File: src/rtl/traffic_pkg.sv
`default_nettype none
// ============================================================================
// Module   : traffic_pkg
// Purpose  : Shared types and width helpers for the traffic sensor
//            conditioner (debounce state encoding, counter widths).
// Revision : 1.0 - initial release
// ============================================================================
package traffic_pkg;

    // Per-channel debounce state; the conditioned level is 1 in HIGH and FALL_WAIT.
    typedef enum logic [1:0] {
        IDLE      = 2'd0,
        RISE_WAIT = 2'd1,
        HIGH      = 2'd2,
        FALL_WAIT = 2'd3
    } deb_state_t;

    // Width able to hold the value 0..cycles inclusive.
    function automatic int cnt_width(input int cycles);
        return (cycles < 1) ? 1 : $clog2(cycles + 1);
    endfunction

endpackage
`default_nettype wire

File: src/rtl/sensor_debounce.sv
`default_nettype none
// ============================================================================
// Module   : sensor_debounce
// Purpose  : One sensor channel: SYNC_STAGES-deep synchronizer, four-state
//            debounce FSM with registered level and arrival pulse, and an
//            optional stuck-high detector (enabled by macro STUCK_DETECT_EN).
// Revision : 1.0 - initial release
// ============================================================================
module sensor_debounce
    import traffic_pkg::*;
#(
    parameter int SYNC_STAGES     = 2,
    parameter int DEBOUNCE_CYCLES = 4,
    parameter int STUCK_CYCLES    = 64
) (
    input  logic clk,
    input  logic reset,
    input  logic i_raw,
    output logic o_level,
`ifdef STUCK_DETECT_EN
    output logic o_stuck,
`endif
    output logic o_arrive
);

    localparam int                  c_CNT_W    = cnt_width(DEBOUNCE_CYCLES);
    localparam logic [c_CNT_W-1:0]  c_DEB_LAST = c_CNT_W'(DEBOUNCE_CYCLES);
    localparam logic [c_CNT_W-1:0]  c_ONE      = c_CNT_W'(1);
    localparam logic                c_SINGLE   = (DEBOUNCE_CYCLES == 1);

    logic [SYNC_STAGES-1:0] r_sync;
    logic                   w_synced;
    deb_state_t             r_state;
    logic [c_CNT_W-1:0]     r_cnt;
    logic [c_CNT_W-1:0]     w_cnt_inc;
    logic                   r_level;
    logic                   r_arrive;
    logic                   w_fall;

    // Synchronizer chain; only the last stage is used downstream.
    always_ff @(posedge clk) begin
        if (reset) begin
            r_sync <= '0;
        end else begin
            r_sync <= {r_sync[SYNC_STAGES-2:0], i_raw};
        end
    end

    assign w_synced  = r_sync[SYNC_STAGES-1];
    assign w_cnt_inc = r_cnt + c_ONE;

    // A fall is confirmed this cycle (used by the stuck detector to clear at the same edge).
    assign w_fall = !w_synced &&
                    (((r_state == FALL_WAIT) && (w_cnt_inc == c_DEB_LAST)) ||
                     ((r_state == HIGH) && c_SINGLE));

    // Debounce FSM with registered level and one-cycle arrival pulse.
    always_ff @(posedge clk) begin
        if (reset) begin
            r_state  <= IDLE;
            r_cnt    <= '0;
            r_level  <= 1'b0;
            r_arrive <= 1'b0;
        end else begin
            r_arrive <= 1'b0;
            case (r_state)
                IDLE: begin
                    if (w_synced) begin
                        if (c_SINGLE) begin
                            r_state  <= HIGH;
                            r_cnt    <= '0;
                            r_level  <= 1'b1;
                            r_arrive <= 1'b1;
                        end else begin
                            r_state <= RISE_WAIT;
                            r_cnt   <= c_ONE;
                        end
                    end
                end
                RISE_WAIT: begin
                    if (!w_synced) begin
                        r_state <= IDLE;
                        r_cnt   <= '0;
                    end else if (w_cnt_inc == c_DEB_LAST) begin
                        r_state  <= HIGH;
                        r_cnt    <= '0;
                        r_level  <= 1'b1;
                        r_arrive <= 1'b1;
                    end else begin
                        r_cnt <= w_cnt_inc;
                    end
                end
                HIGH: begin
                    if (!w_synced) begin
                        if (c_SINGLE) begin
                            r_state <= IDLE;
                            r_cnt   <= '0;
                            r_level <= 1'b0;
                        end else begin
                            r_state <= FALL_WAIT;
                            r_cnt   <= c_ONE;
                        end
                    end
                end
                FALL_WAIT: begin
                    if (w_synced) begin
                        r_state <= HIGH;
                        r_cnt   <= '0;
                    end else if (w_cnt_inc == c_DEB_LAST) begin
                        r_state <= IDLE;
                        r_cnt   <= '0;
                        r_level <= 1'b0;
                    end else begin
                        r_cnt <= w_cnt_inc;
                    end
                end
                default: begin
                    r_state <= IDLE;
                    r_cnt   <= '0;
                    r_level <= 1'b0;
                end
            endcase
        end
    end

    assign o_arrive = r_arrive;

`ifdef STUCK_DETECT_EN
    localparam int                  c_STK_W   = cnt_width(STUCK_CYCLES);
    localparam logic [c_STK_W-1:0]  c_STK_MAX = c_STK_W'(STUCK_CYCLES);

    logic [c_STK_W-1:0] r_high_time;
    logic [c_STK_W-1:0] w_high_inc;
    logic               r_stuck;

    assign w_high_inc = r_high_time + c_STK_W'(1);

    // High-time counter; stuck flag is sticky until the debounced level confirms a fall.
    always_ff @(posedge clk) begin
        if (reset || !r_level || w_fall) begin
            r_high_time <= '0;
            r_stuck     <= 1'b0;
        end else if (!r_stuck) begin
            r_high_time <= w_high_inc;
            if (w_high_inc == c_STK_MAX) begin
                r_stuck <= 1'b1;
            end
        end
    end

    assign o_level = r_level & ~r_stuck;
    assign o_stuck = r_stuck;
`else
    assign o_level = r_level;
`endif

endmodule
`default_nettype wire

File: src/rtl/traffic_sensor_conditioner.sv
`default_nettype none
// ============================================================================
// Module   : traffic_sensor_conditioner
// Purpose  : Conditions the two raw car sensors into clean SA/SB levels,
//            arrival pulses and saturating arrival counters.
//            Optional stuck-sensor detection with macro STUCK_DETECT_EN.
// Revision : 1.0 - initial release
// ============================================================================
module traffic_sensor_conditioner
    import traffic_pkg::*;
#(
    parameter int SYNC_STAGES     = 2,
    parameter int DEBOUNCE_CYCLES = 4,
    parameter int CNT_W           = 8,
    parameter int STUCK_CYCLES    = 64
) (
    input  logic             clk,
    input  logic             reset,
    input  logic             raw_a,
    input  logic             raw_b,
    input  logic             clear_counts,
    output logic             SA,
    output logic             SB,
    output logic             arrive_a,
    output logic             arrive_b,
`ifdef STUCK_DETECT_EN
    output logic             stuck_a,
    output logic             stuck_b,
`endif
    output logic [CNT_W-1:0] count_a,
    output logic [CNT_W-1:0] count_b
);

    localparam logic [CNT_W-1:0] c_CNT_MAX = '1;
    localparam logic [CNT_W-1:0] c_CNT_ONE = CNT_W'(1);

    logic             w_arrive_a;
    logic             w_arrive_b;
    logic [CNT_W-1:0] r_count_a;
    logic [CNT_W-1:0] r_count_b;

    sensor_debounce #(
        .SYNC_STAGES     (SYNC_STAGES),
        .DEBOUNCE_CYCLES (DEBOUNCE_CYCLES),
        .STUCK_CYCLES    (STUCK_CYCLES)
    ) u_deb_a (
        .clk      (clk),
        .reset    (reset),
        .i_raw    (raw_a),
        .o_level  (SA),
`ifdef STUCK_DETECT_EN
        .o_stuck  (stuck_a),
`endif
        .o_arrive (w_arrive_a)
    );

    sensor_debounce #(
        .SYNC_STAGES     (SYNC_STAGES),
        .DEBOUNCE_CYCLES (DEBOUNCE_CYCLES),
        .STUCK_CYCLES    (STUCK_CYCLES)
    ) u_deb_b (
        .clk      (clk),
        .reset    (reset),
        .i_raw    (raw_b),
        .o_level  (SB),
`ifdef STUCK_DETECT_EN
        .o_stuck  (stuck_b),
`endif
        .o_arrive (w_arrive_b)
    );

    // Saturating arrival counters; a clear coincident with an arrival leaves a count of 1.
    always_ff @(posedge clk) begin
        if (reset) begin
            r_count_a <= '0;
            r_count_b <= '0;
        end else begin
            if (clear_counts) begin
                r_count_a <= w_arrive_a ? c_CNT_ONE : '0;
                r_count_b <= w_arrive_b ? c_CNT_ONE : '0;
            end else begin
                if (w_arrive_a && (r_count_a != c_CNT_MAX)) begin
                    r_count_a <= r_count_a + c_CNT_ONE;
                end
                if (w_arrive_b && (r_count_b != c_CNT_MAX)) begin
                    r_count_b <= r_count_b + c_CNT_ONE;
                end
            end
        end
    end

    assign arrive_a = w_arrive_a;
    assign arrive_b = w_arrive_b;
    assign count_a  = r_count_a;
    assign count_b  = r_count_b;

endmodule
`default_nettype wire

File: config.mk
export PLATFORM = ihp-sg13g2
export DESIGN_NAME = traffic_sensor_conditioner
export DESIGN_NICKNAME = d
export VERILOG_FILES = /design/src/rtl/traffic_pkg.sv /design/src/rtl/sensor_debounce.sv /design/src/rtl/traffic_sensor_conditioner.sv
export SDC_FILE = /design/constraint.sdc
export NUM_CORES = 1
export LEC_CHECK = 0
export BUFFER_PORTS_ARGS = -buffer_cell sg13g2_buf_2
export CORE_MARGIN = 20
export CORE_UTILIZATION = 60
export CTS_CLUSTER_DIAMETER = 30
export DETAILED_ROUTE_END_ITERATION = 6
export PLACE_DENSITY_LB_ADDON = 0.08
export SLEW_MARGIN = 30
export SYNTH_ARGS = -nofsm -noshare
export SYNTH_HDL_FRONTEND = slang
export SYNTH_SLANG_ARGS = --single-unit
File: constraint.sdc
create_clock -name clk -period 2.1 [get_ports clk]
set_input_delay 0.42 -clock clk [delete_from_list [all_inputs] [get_ports clk]]
set_output_delay 0.42 -clock clk [all_outputs]
set_load 0.02 [all_outputs]
==> results.md, run 1 <==
- Counting every sink on the clock net gives 34.
- Following the worst setup path forward leads to its endpoint at arrive_b.
- The area share of the largest cell type after synthesis is 57.63%.
- The minimum setup slack after placement is 0.8988 ns.
- Clock-pin slew was measured on the worst setup and hold paths at 0.06 ns.
- Global routing consumed, over all layers together, 5.831% of the routing resources.
- In the synthesized netlist the dominant register cell turns out to be sg13g2_dfrbpq_1.
- Derived from the worst setup path, the maximum achievable clock frequency is 0.9476 GHz.
- The average vias per placed instance is 5.723.
- The number of global-route vias before repair is 1295.
- The first-iteration detailed-routing DRC count is 111.
- Together, buffers and inverters on the worst path number 1.
- The worst clock skew is 0.007499 ns.
- The max-fanout violation count is 0.
- The cell type contributing the most total cell area after synthesis is sg13g2_dfrbpq_1.
- The overall die height is 109.4 um.
- The setup fix buffers added after clock tree synthesis is 0.
- The clock tree synthesis step divided the H-tree into 3 levels.
- Cell internal power was estimated by the tool at 0.9865 mW.
- The placeable core region is 4442 um2.
- The startpoint kind of the worst setup timing path is a register.
- The setup check on the worst reg-to-reg path leaves a slack of 1.08 ns.
- The number of buffer cells added on primary ports is 24.
- The number of nets still failing antenna checks after routing is 0.
- The slew at the pin closest to its max-slew limit is 0.2078 ns.
- The peak supply drop is 3.309 mV.
- The final setup TNS is 0 ns.
- The design received a total of 0 well taps at floorplan.
- Dividing the detail-routed wire length by the instance count gives 19.74 um.
- The final worst-path cycle share is 50.25%.
- Summed over all layers, the global routing overflow is 0.
- The die covers 11970 um2.
- In the post-synthesis netlist, the cell with the most instances is sg13g2_dfrbpq_1.
- The final design instance area without fill is 3469 um2.
- The switching share of total power is 15.15%.
- The flip-flop and latch count after synthesis is 34.
- In this run the most used layer during global routing was Metal2.
- Detailed routing placed a total of 1928 um of wire on Metal3.
- For this configuration, the core starts out at a cell density of 65.07%.
- The synthesized netlist contains 21 unique library cells.
- In this run, post-CTS repair resized a total of 0 instances.
- The clock period could shrink to 1.055 ns.
- The most critical setup path has its startpoint at u_deb_b.o_arrive$_SDFF_PP0_.
- In this design, the stage delay of the slowest critical-path cell is 0.26 ns.
- Summed over all nets, the switching power comes to 0.1761 mW.
- The run finished with clean final reports.
- The Metal4 layer wire length in the routed design is 300 um.
- The synthesized area is 2890 um2.
- The routed layout has 1385 vias.
- The category of cells accounting for the largest share of critical-path delay is flip-flops.
- The path class of the tightest hold or removal check is register to register.
- Dividing total power by cell area gives a power density of 335.1 nW/um2.
- The launch instance of the worst register-to-register path is u_deb_a.o_arrive$_SDFF_PP0_.
- The fraction of final layout cells with drive strength greater than 1 is 14.05%.
- In this run the cell area measured after placement is 3355 um2.
- The leakage power is 76.10 nW.
- The worst reg-to-reg path cell count is 4.
- The TritonCTS clock tree is done.
- In the global route stage, Metal3 resource usage came out at 8.158%.
- The count of synthesis-stage warnings from yosys is 1.
- The cell count after synthesis came out at 169.
- From synthesis to final layout, the design area changed by 20.03%.
- The final net count is 243.
- The number of antenna violations at the first check in global routing is 0.
- Entering global routing, the biggest net connects 9 pins.
- The endpoint identified for the worst register-to-register timing path is count_a[7]$_SDFFE_PP0P_.
- Sequential cells were found to cover 57.63% of the synthesized design area.
- Dividing the synthesized area by the synthesized cell count gives 17.10 um2.
- The critical path's slowest cell is sg13g2_dfrbpq_1.
- The largest driver fanout on the critical path is 7.
- The Metal4 global-route usage is 0.1986%.
- The detailed-route DRC error count is 0.
- The final setup slack of the worst path is 1.045 ns.
- The clock tree root buffer cell is sg13g2_buf_2.
- The number of antenna diodes in the final layout is 0.
- Sorting the synthesized cells by area gives the leading types as sg13g2_dfrbpq_1, sg13g2_a21oi_1, sg13g2_nor3_1, sg13g2_nand3_1, sg13g2_nor2_1.
- Summed over all nets, the half-perimeter wirelength after detailed placement is 3639 um.
- The clock passes through at most 2 buffers.
- The die width is 109.4 um.
- The detailed-route wire length is 4778 um.
- The count of final hold-check violations is 0.
- The endpoint kind of the worst setup timing path is a primary output.
- The logic gate share of total power is 3.0%.
- The number of maximum-capacitance constraint violations is 0.
- The first detailed-routing pass ran for 4 iterations.
- The share of total power in sequential cells is 76.3%.
- The later-pin clock latency in the skew report is 0.23 ns.
- TritonCTS created 9 clock buffers.
- Setup violations remaining at the end of the flow were counted as 0.
- In this run the number of cells on the critical path is 1.
- The number of ports placed on the die boundary is 25.
- The commonest cells after synthesis are sg13g2_dfrbpq_1, sg13g2_a21oi_1, sg13g2_inv_1, sg13g2_nor3_1.
- The critical path is of the register to primary output type.
- The wire length of the first global-routing pass is 7776 um.
- For this block, wires on Metal2 add up to 2549 um.
- The final max-slew violation count was 0.
- The Metal2 global-route usage is 16.04%.
- The worst slew margin relative to its limit is 91.71%.
- The data required time of the worst path is 1.68 ns.
- The routability congestion estimate is 0.4920.
- Setup repair after global routing left no endpoint under its margin.
- The arrival time at the worst endpoint is 0.64 ns.
- The number of hold-repair buffers added at the cts stage is 0.
- The clock network burns 20.7% of the power.
- The signal on the critical path passes through buf_2.
- The initialized floorplan defines 17 standard-cell rows.
## metrics by stage
stage          hold WS [ns]  cells  util (%)  power, mW
2_1_floorplan        0.2464    202         -     0.9236
3_3_place_gp         0.2489    227     75.53     0.9333
3_5_place_dp         0.2509    227     75.53     0.9356
4_1_cts              0.2616    242     78.10      1.169
5_1_grt              0.2792    242     78.10      1.195
6_report             0.2642    242     78.10      1.163
## per-layer routing
layer / up-vias / part of all wire [%]
Metal4: 0 / 6.3
Metal5: - / 0
Metal2: 599 / 53
Metal1: 720 / -
Metal3: 66 / 40
## worst min path at each step
stage | startpoint | cells past startpoint | end | slack (ns)
6_report | u_deb_b.r_sync[0]$_SDFF_PP0_ | 1 | u_deb_b.r_sync[1]$_SDFF_PP0_ | 0.26
5_1_grt | u_deb_b.r_sync[0]$_SDFF_PP0_ | 1 | u_deb_b.r_sync[1]$_SDFF_PP0_ | 0.28
4_1_cts | u_deb_b.r_sync[0]$_SDFF_PP0_ | 1 | u_deb_b.r_sync[1]$_SDFF_PP0_ | 0.26
3_5_place_dp | u_deb_b.r_sync[0]$_SDFF_PP0_ | 1 | u_deb_b.r_sync[1]$_SDFF_PP0_ | 0.25
3_3_place_gp | u_deb_b.r_sync[0]$_SDFF_PP0_ | 1 | u_deb_b.r_sync[1]$_SDFF_PP0_ | 0.25
2_1_floorplan | u_deb_a.r_sync[0]$_SDFF_PP0_ | 1 | u_deb_a.r_sync[1]$_SDFF_PP0_ | 0.25
## sequential cells by signal (all words and copies together) (netlist names)
register and cells:
u_deb_b.o_arrive 1, u_deb_b.r_sync 2, u_deb_a.o_level 1, u_deb_b.r_cnt 3, u_deb_b.r_state 2, u_deb_a.r_sync 2, count_a 8, u_deb_a.o_arrive 1
u_deb_a.r_cnt 3, u_deb_b.o_level 1, u_deb_a.r_state 2, count_b 8
## power by group through the flow
stage | clock, mW | combinational (mW) | sequential, mW
2_1_floorplan | 0 | 0.0217 | 0.902
3_3_place_gp | 0 | 0.0326 | 0.901
3_5_place_dp | 0 | 0.0342 | 0.901
4_1_cts | 0.249 | 0.0344 | 0.886
5_1_grt | 0.269 | 0.0406 | 0.886
6_report | 0.241 | 0.0349 | 0.887
## placed cells by master (no fill, tap or decap)
master,count
sg13g2_nor3_1,15
sg13g2_tiehi,34
sg13g2_nor3_2,1
sg13g2_dfrbpq_1,34
sg13g2_nand3_1,14
sg13g2_or2_1,1
sg13g2_a21o_1,2
sg13g2_and2_1,3
sg13g2_a21oi_1,22
sg13g2_o21ai_1,11
sg13g2_xnor2_1,2
sg13g2_nor2b_1,6
sg13g2_and4_1,5
sg13g2_nand4_1,4
sg13g2_nand2_1,8
sg13g2_buf_2,33
sg13g2_xor2_1,4
sg13g2_mux2_1,1
sg13g2_nor2_1,14
sg13g2_and3_1,3
sg13g2_inv_1,21
sg13g2_buf_1,4
## final cells by class
| class | count | area (um2) |
|---|---|---|
| inverters | 15 | 81.65 |
| clock inverters | 6 | 32.66 |
| flip-flops and latches | 34 | 1666 |
| repair buffers | 28 | 246.8 |
| tie cells | 34 | 246.8 |
| fillers | 188 | 972.5 |
| multi-input cells | 116 | 1114 |
| clock buffers | 9 | 81.65 |
## kinds of logic after synthesis
kind of cell,Yosys count,synth area share (%)
AOI/OAI and AO/OA,35,11.24
xor gates and xnor gates,6,3.013
buffers and inverters,18,3.578
DFF,34,57.63
muxes,1,0.6277
other,1,0.2511
and+or+nand+nor,74,23.67
No activity file was read; power rests on OpenSTA's default activity.
==> run 2: changes to the inputs <==
CORE_UTILIZATION = 50   (was 60)
clock period = 0.9 ns   (was 2.1 ns; I/O delays follow)
==> results.md, run 2 (synthesis gave the netlist of run 1 again) <==
- The number of global-route vias before repair is 1400 (was 1295).
- The arrival time at the worst endpoint is 0.99 ns (was 0.64 ns).
- The final net count was 270 (was 243).
- The number of nets still failing antenna checks after routing is 0 (unchanged).
- Leaving out fill and tap cells, the most frequent cell in the layout is sg13g2_tiehi.
- The detailed-route DRC error count is 0 (unchanged).
- The number of buffer cells added on primary ports was 24 (unchanged).
- The wire length of the first global-routing pass is 8287 um (was 7776 um).
- The first-iteration detailed-routing DRC count is 72 (was 111).
- The largest driver fanout on the critical path came to 6 (was 7).
- The logic gate share of total power is 2.9% (was 3.0%).
- The count of clock tree sinks is 34 (unchanged).
- The global route total overflow was 0 (unchanged).
- The startpoint kind of the worst setup timing path is a register (unchanged).
- The final design instance area without fill was 3774 um2 (was 3469 um2).
- The share of total power in sequential cells was 71.0% (was 76.3%).
- The clock tree buffer depth is 2 (unchanged).
- The power per cell area is 776.1 nW/um2 (was 335.1 nW/um2).
- The overall global routing resource usage is 5.422% (was 5.831%).
- The relative area change from synthesis to final layout came to 30.57% (was 20.03%).
- The post-layout utilization of the core is 69.29% (was 78.10%).
- The time the worst path needs with I/O delays and setup is 0.8874 ns.
- The detailed-route wire length per cell is 18.83 um (was 19.74 um).
- The via total after detailed routing was 1458 (was 1385).
- The power spent charging and discharging nets was 0.4310 mW (was 0.1761 mW).
- The leakage power was 117.7 nW (was 76.10 nW).
- The clock tree root buffer cell is sg13g2_buf_4 (was sg13g2_buf_2).
- The final max-slew violation count is 0 (unchanged).
- The post-route worst hold slack is 0.1084 ns (was 0.2642 ns).
- The average vias per placed instance is 5.400 (was 5.723).
- The number of ports placed on the die boundary is 25 (unchanged).
- The number of placement rows is 19 (was 17).
- The slew at the pin closest to its max-slew limit is 0.1950 ns (was 0.2078 ns).
- The detailed-route wire length is 5085 um (was 4778 um).
- Setup repair after global routing missed its margin: true (was false).
- The routability congestion estimate is 0.5360 (was 0.4920).
- The number of standard cells in the layout, taps in and fillers out came to 270 (was 242).
- The worst clock skew came to 0.003814 ns (was 0.007499 ns).
- The endpoint kind of the worst setup timing path is a register (was primary output).
- The worst setup path category is register to register (was register to primary output).
- Leading cell types in the layout, fill and taps excluded: sg13g2_tiehi, sg13g2_buf_2, sg13g2_dfrbpq_1, sg13g2_buf_1 (was sg13g2_dfrbpq_1, sg13g2_tiehi, sg13g2_buf_2, sg13g2_a21oi_1, sg13g2_inv_1).
- The area enclosed by the die boundary is 13460 um2 (was 11970 um2).
- Status: complete, no violations (unchanged).
- The total design power is 2.929 mW (was 1.163 mW).
- The worst slew margin relative to its limit is 92.22% (was 91.71%).
- The fraction of final layout cells with drive strength greater than 1 was 19.26% (was 14.05%).
- The count of final hold-check violations is 0 (unchanged).
- The number of placed cells counting well taps came to 245 (was 227).
- The HPWL after detailed placement was 3818 um (was 3639 um).
- The switching share of total power came to 14.72% (was 15.15%).
- The first-pass detailed-route iteration total came to 4 (unchanged).
- The placeable core region came to 5447 um2 (was 4442 um2).
- The clock slew at the register clock pins of the worst setup and hold paths is 0.04 ns (was 0.06 ns).
- The clock network power share is 26.0% (was 20.7%).
- The worst min-delay path class is primary input to register (was register to register).
- The final setup TNS was 0 ns (unchanged).
- The minimum setup slack after placement came to 0.01813 ns (was 0.8988 ns).
- The TritonCTS buffer count is 9 (unchanged).
- The number of inserted diodes came to 0 (unchanged).
- The die width is 116.0 um (was 109.4 um).
- The later-pin clock latency in the skew report is 0.22 ns (was 0.23 ns).
- The overall die height is 116.0 um (was 109.4 um).
- The total number of tap cells came to 0 (unchanged).
- The initial core utilization is 53.06% (was 65.07%).
- The final count of negative-setup-slack endpoints is 0 (unchanged).
- The number of antenna violations at the first check in global routing is 0 (unchanged).
- The total cell area at the placement stage is 3495 um2 (was 3355 um2).
- The number of maximum-capacitance constraint violations came to 0 (unchanged).
- The max-fanout violation count came to 0 (unchanged).
- The peak supply drop is 5.674 mV (was 3.309 mV).
- The cell-internal power came to 2.498 mW (was 0.9865 mW).
- The final worst-path cycle share is 98.60%.
- The final setup slack of the worst path was 0.01262 ns (was 1.045 ns).
- The TritonCTS clock tree was done (unchanged).
- The data required time of the worst path is 1.00 ns (was 1.68 ns).
- For this run, the top clock speed supported by timing is 1.127 GHz.
- The depth of the CTS H-tree is 3 (unchanged).
- The largest net degree at the start of global routing is 9 (unchanged).
==> run 2: timing repair <==
action,in CTS,in global routing
gates resized for setup,0,12
hold buffers,0,0
setup buffers,0,9
endpoints found under the setup margin,0,18
==> run 2: layout make-up <==
type / count / area [um2]
fill: 280 / 1673
timing repair buffer: 55 / 460.9
clock buffer: 10 / 137.9
inverter: 15 / 81.65
tie: 34 / 246.8
multi-input combinational: 116 / 1138
sequential: 34 / 1677
clock inverter: 6 / 32.66
==> run 2: final timing paths <==
check	from	end	slack [ns]	cells past startpoint
max	count_a[1]$_SDFFE_PP0P_	count_a[6]$_SDFFE_PP0P_	0.01	4
min	raw_b	u_deb_b.r_sync[0]$_SDFF_PP0_	0.11	2
max reg2reg	count_a[1]$_SDFFE_PP0P_	count_a[6]$_SDFFE_PP0P_	0.01	4
min reg2reg	u_deb_a.r_sync[0]$_SDFF_PP0_	u_deb_a.r_sync[1]$_SDFF_PP0_	0.26	1
==> run 2: critical path, cell delays in order (launching register included) <==
cell and delay, ns:
sg13g2_dfrbpq_2 0.21, sg13g2_nand3_1 0.12, sg13g2_nor3_2 0.21, sg13g2_and4_1 0.20
sg13g2_nor3_2 0.04
==> run 2: per-layer routing <==
| metal | up-vias | track usage (%) | wire length (um) | part of all wire (%) |
|---|---|---|---|---|
| Metal5 | - | 0 | 0 | 0 |
| Metal4 | 0 | 0.1051 | 131 | 2.6 |
| Metal3 | 37 | 7.604 | 2023 | 40 |
| Metal2 | 647 | 14.96 | 2930 | 58 |
| Metal1 | 774 | - | - | - |
==> run 2: power groups by stage <==
stage          Clock [mW]  Sequential (mW)  Combinational [mW]
2_1_floorplan           0             2.11              0.0506
3_3_place_gp            0             2.10              0.0788
3_5_place_dp            0             2.10              0.0810
4_1_cts             0.783             2.08              0.0822
5_1_grt             0.848             2.08              0.0966
6_report            0.763             2.08              0.0859
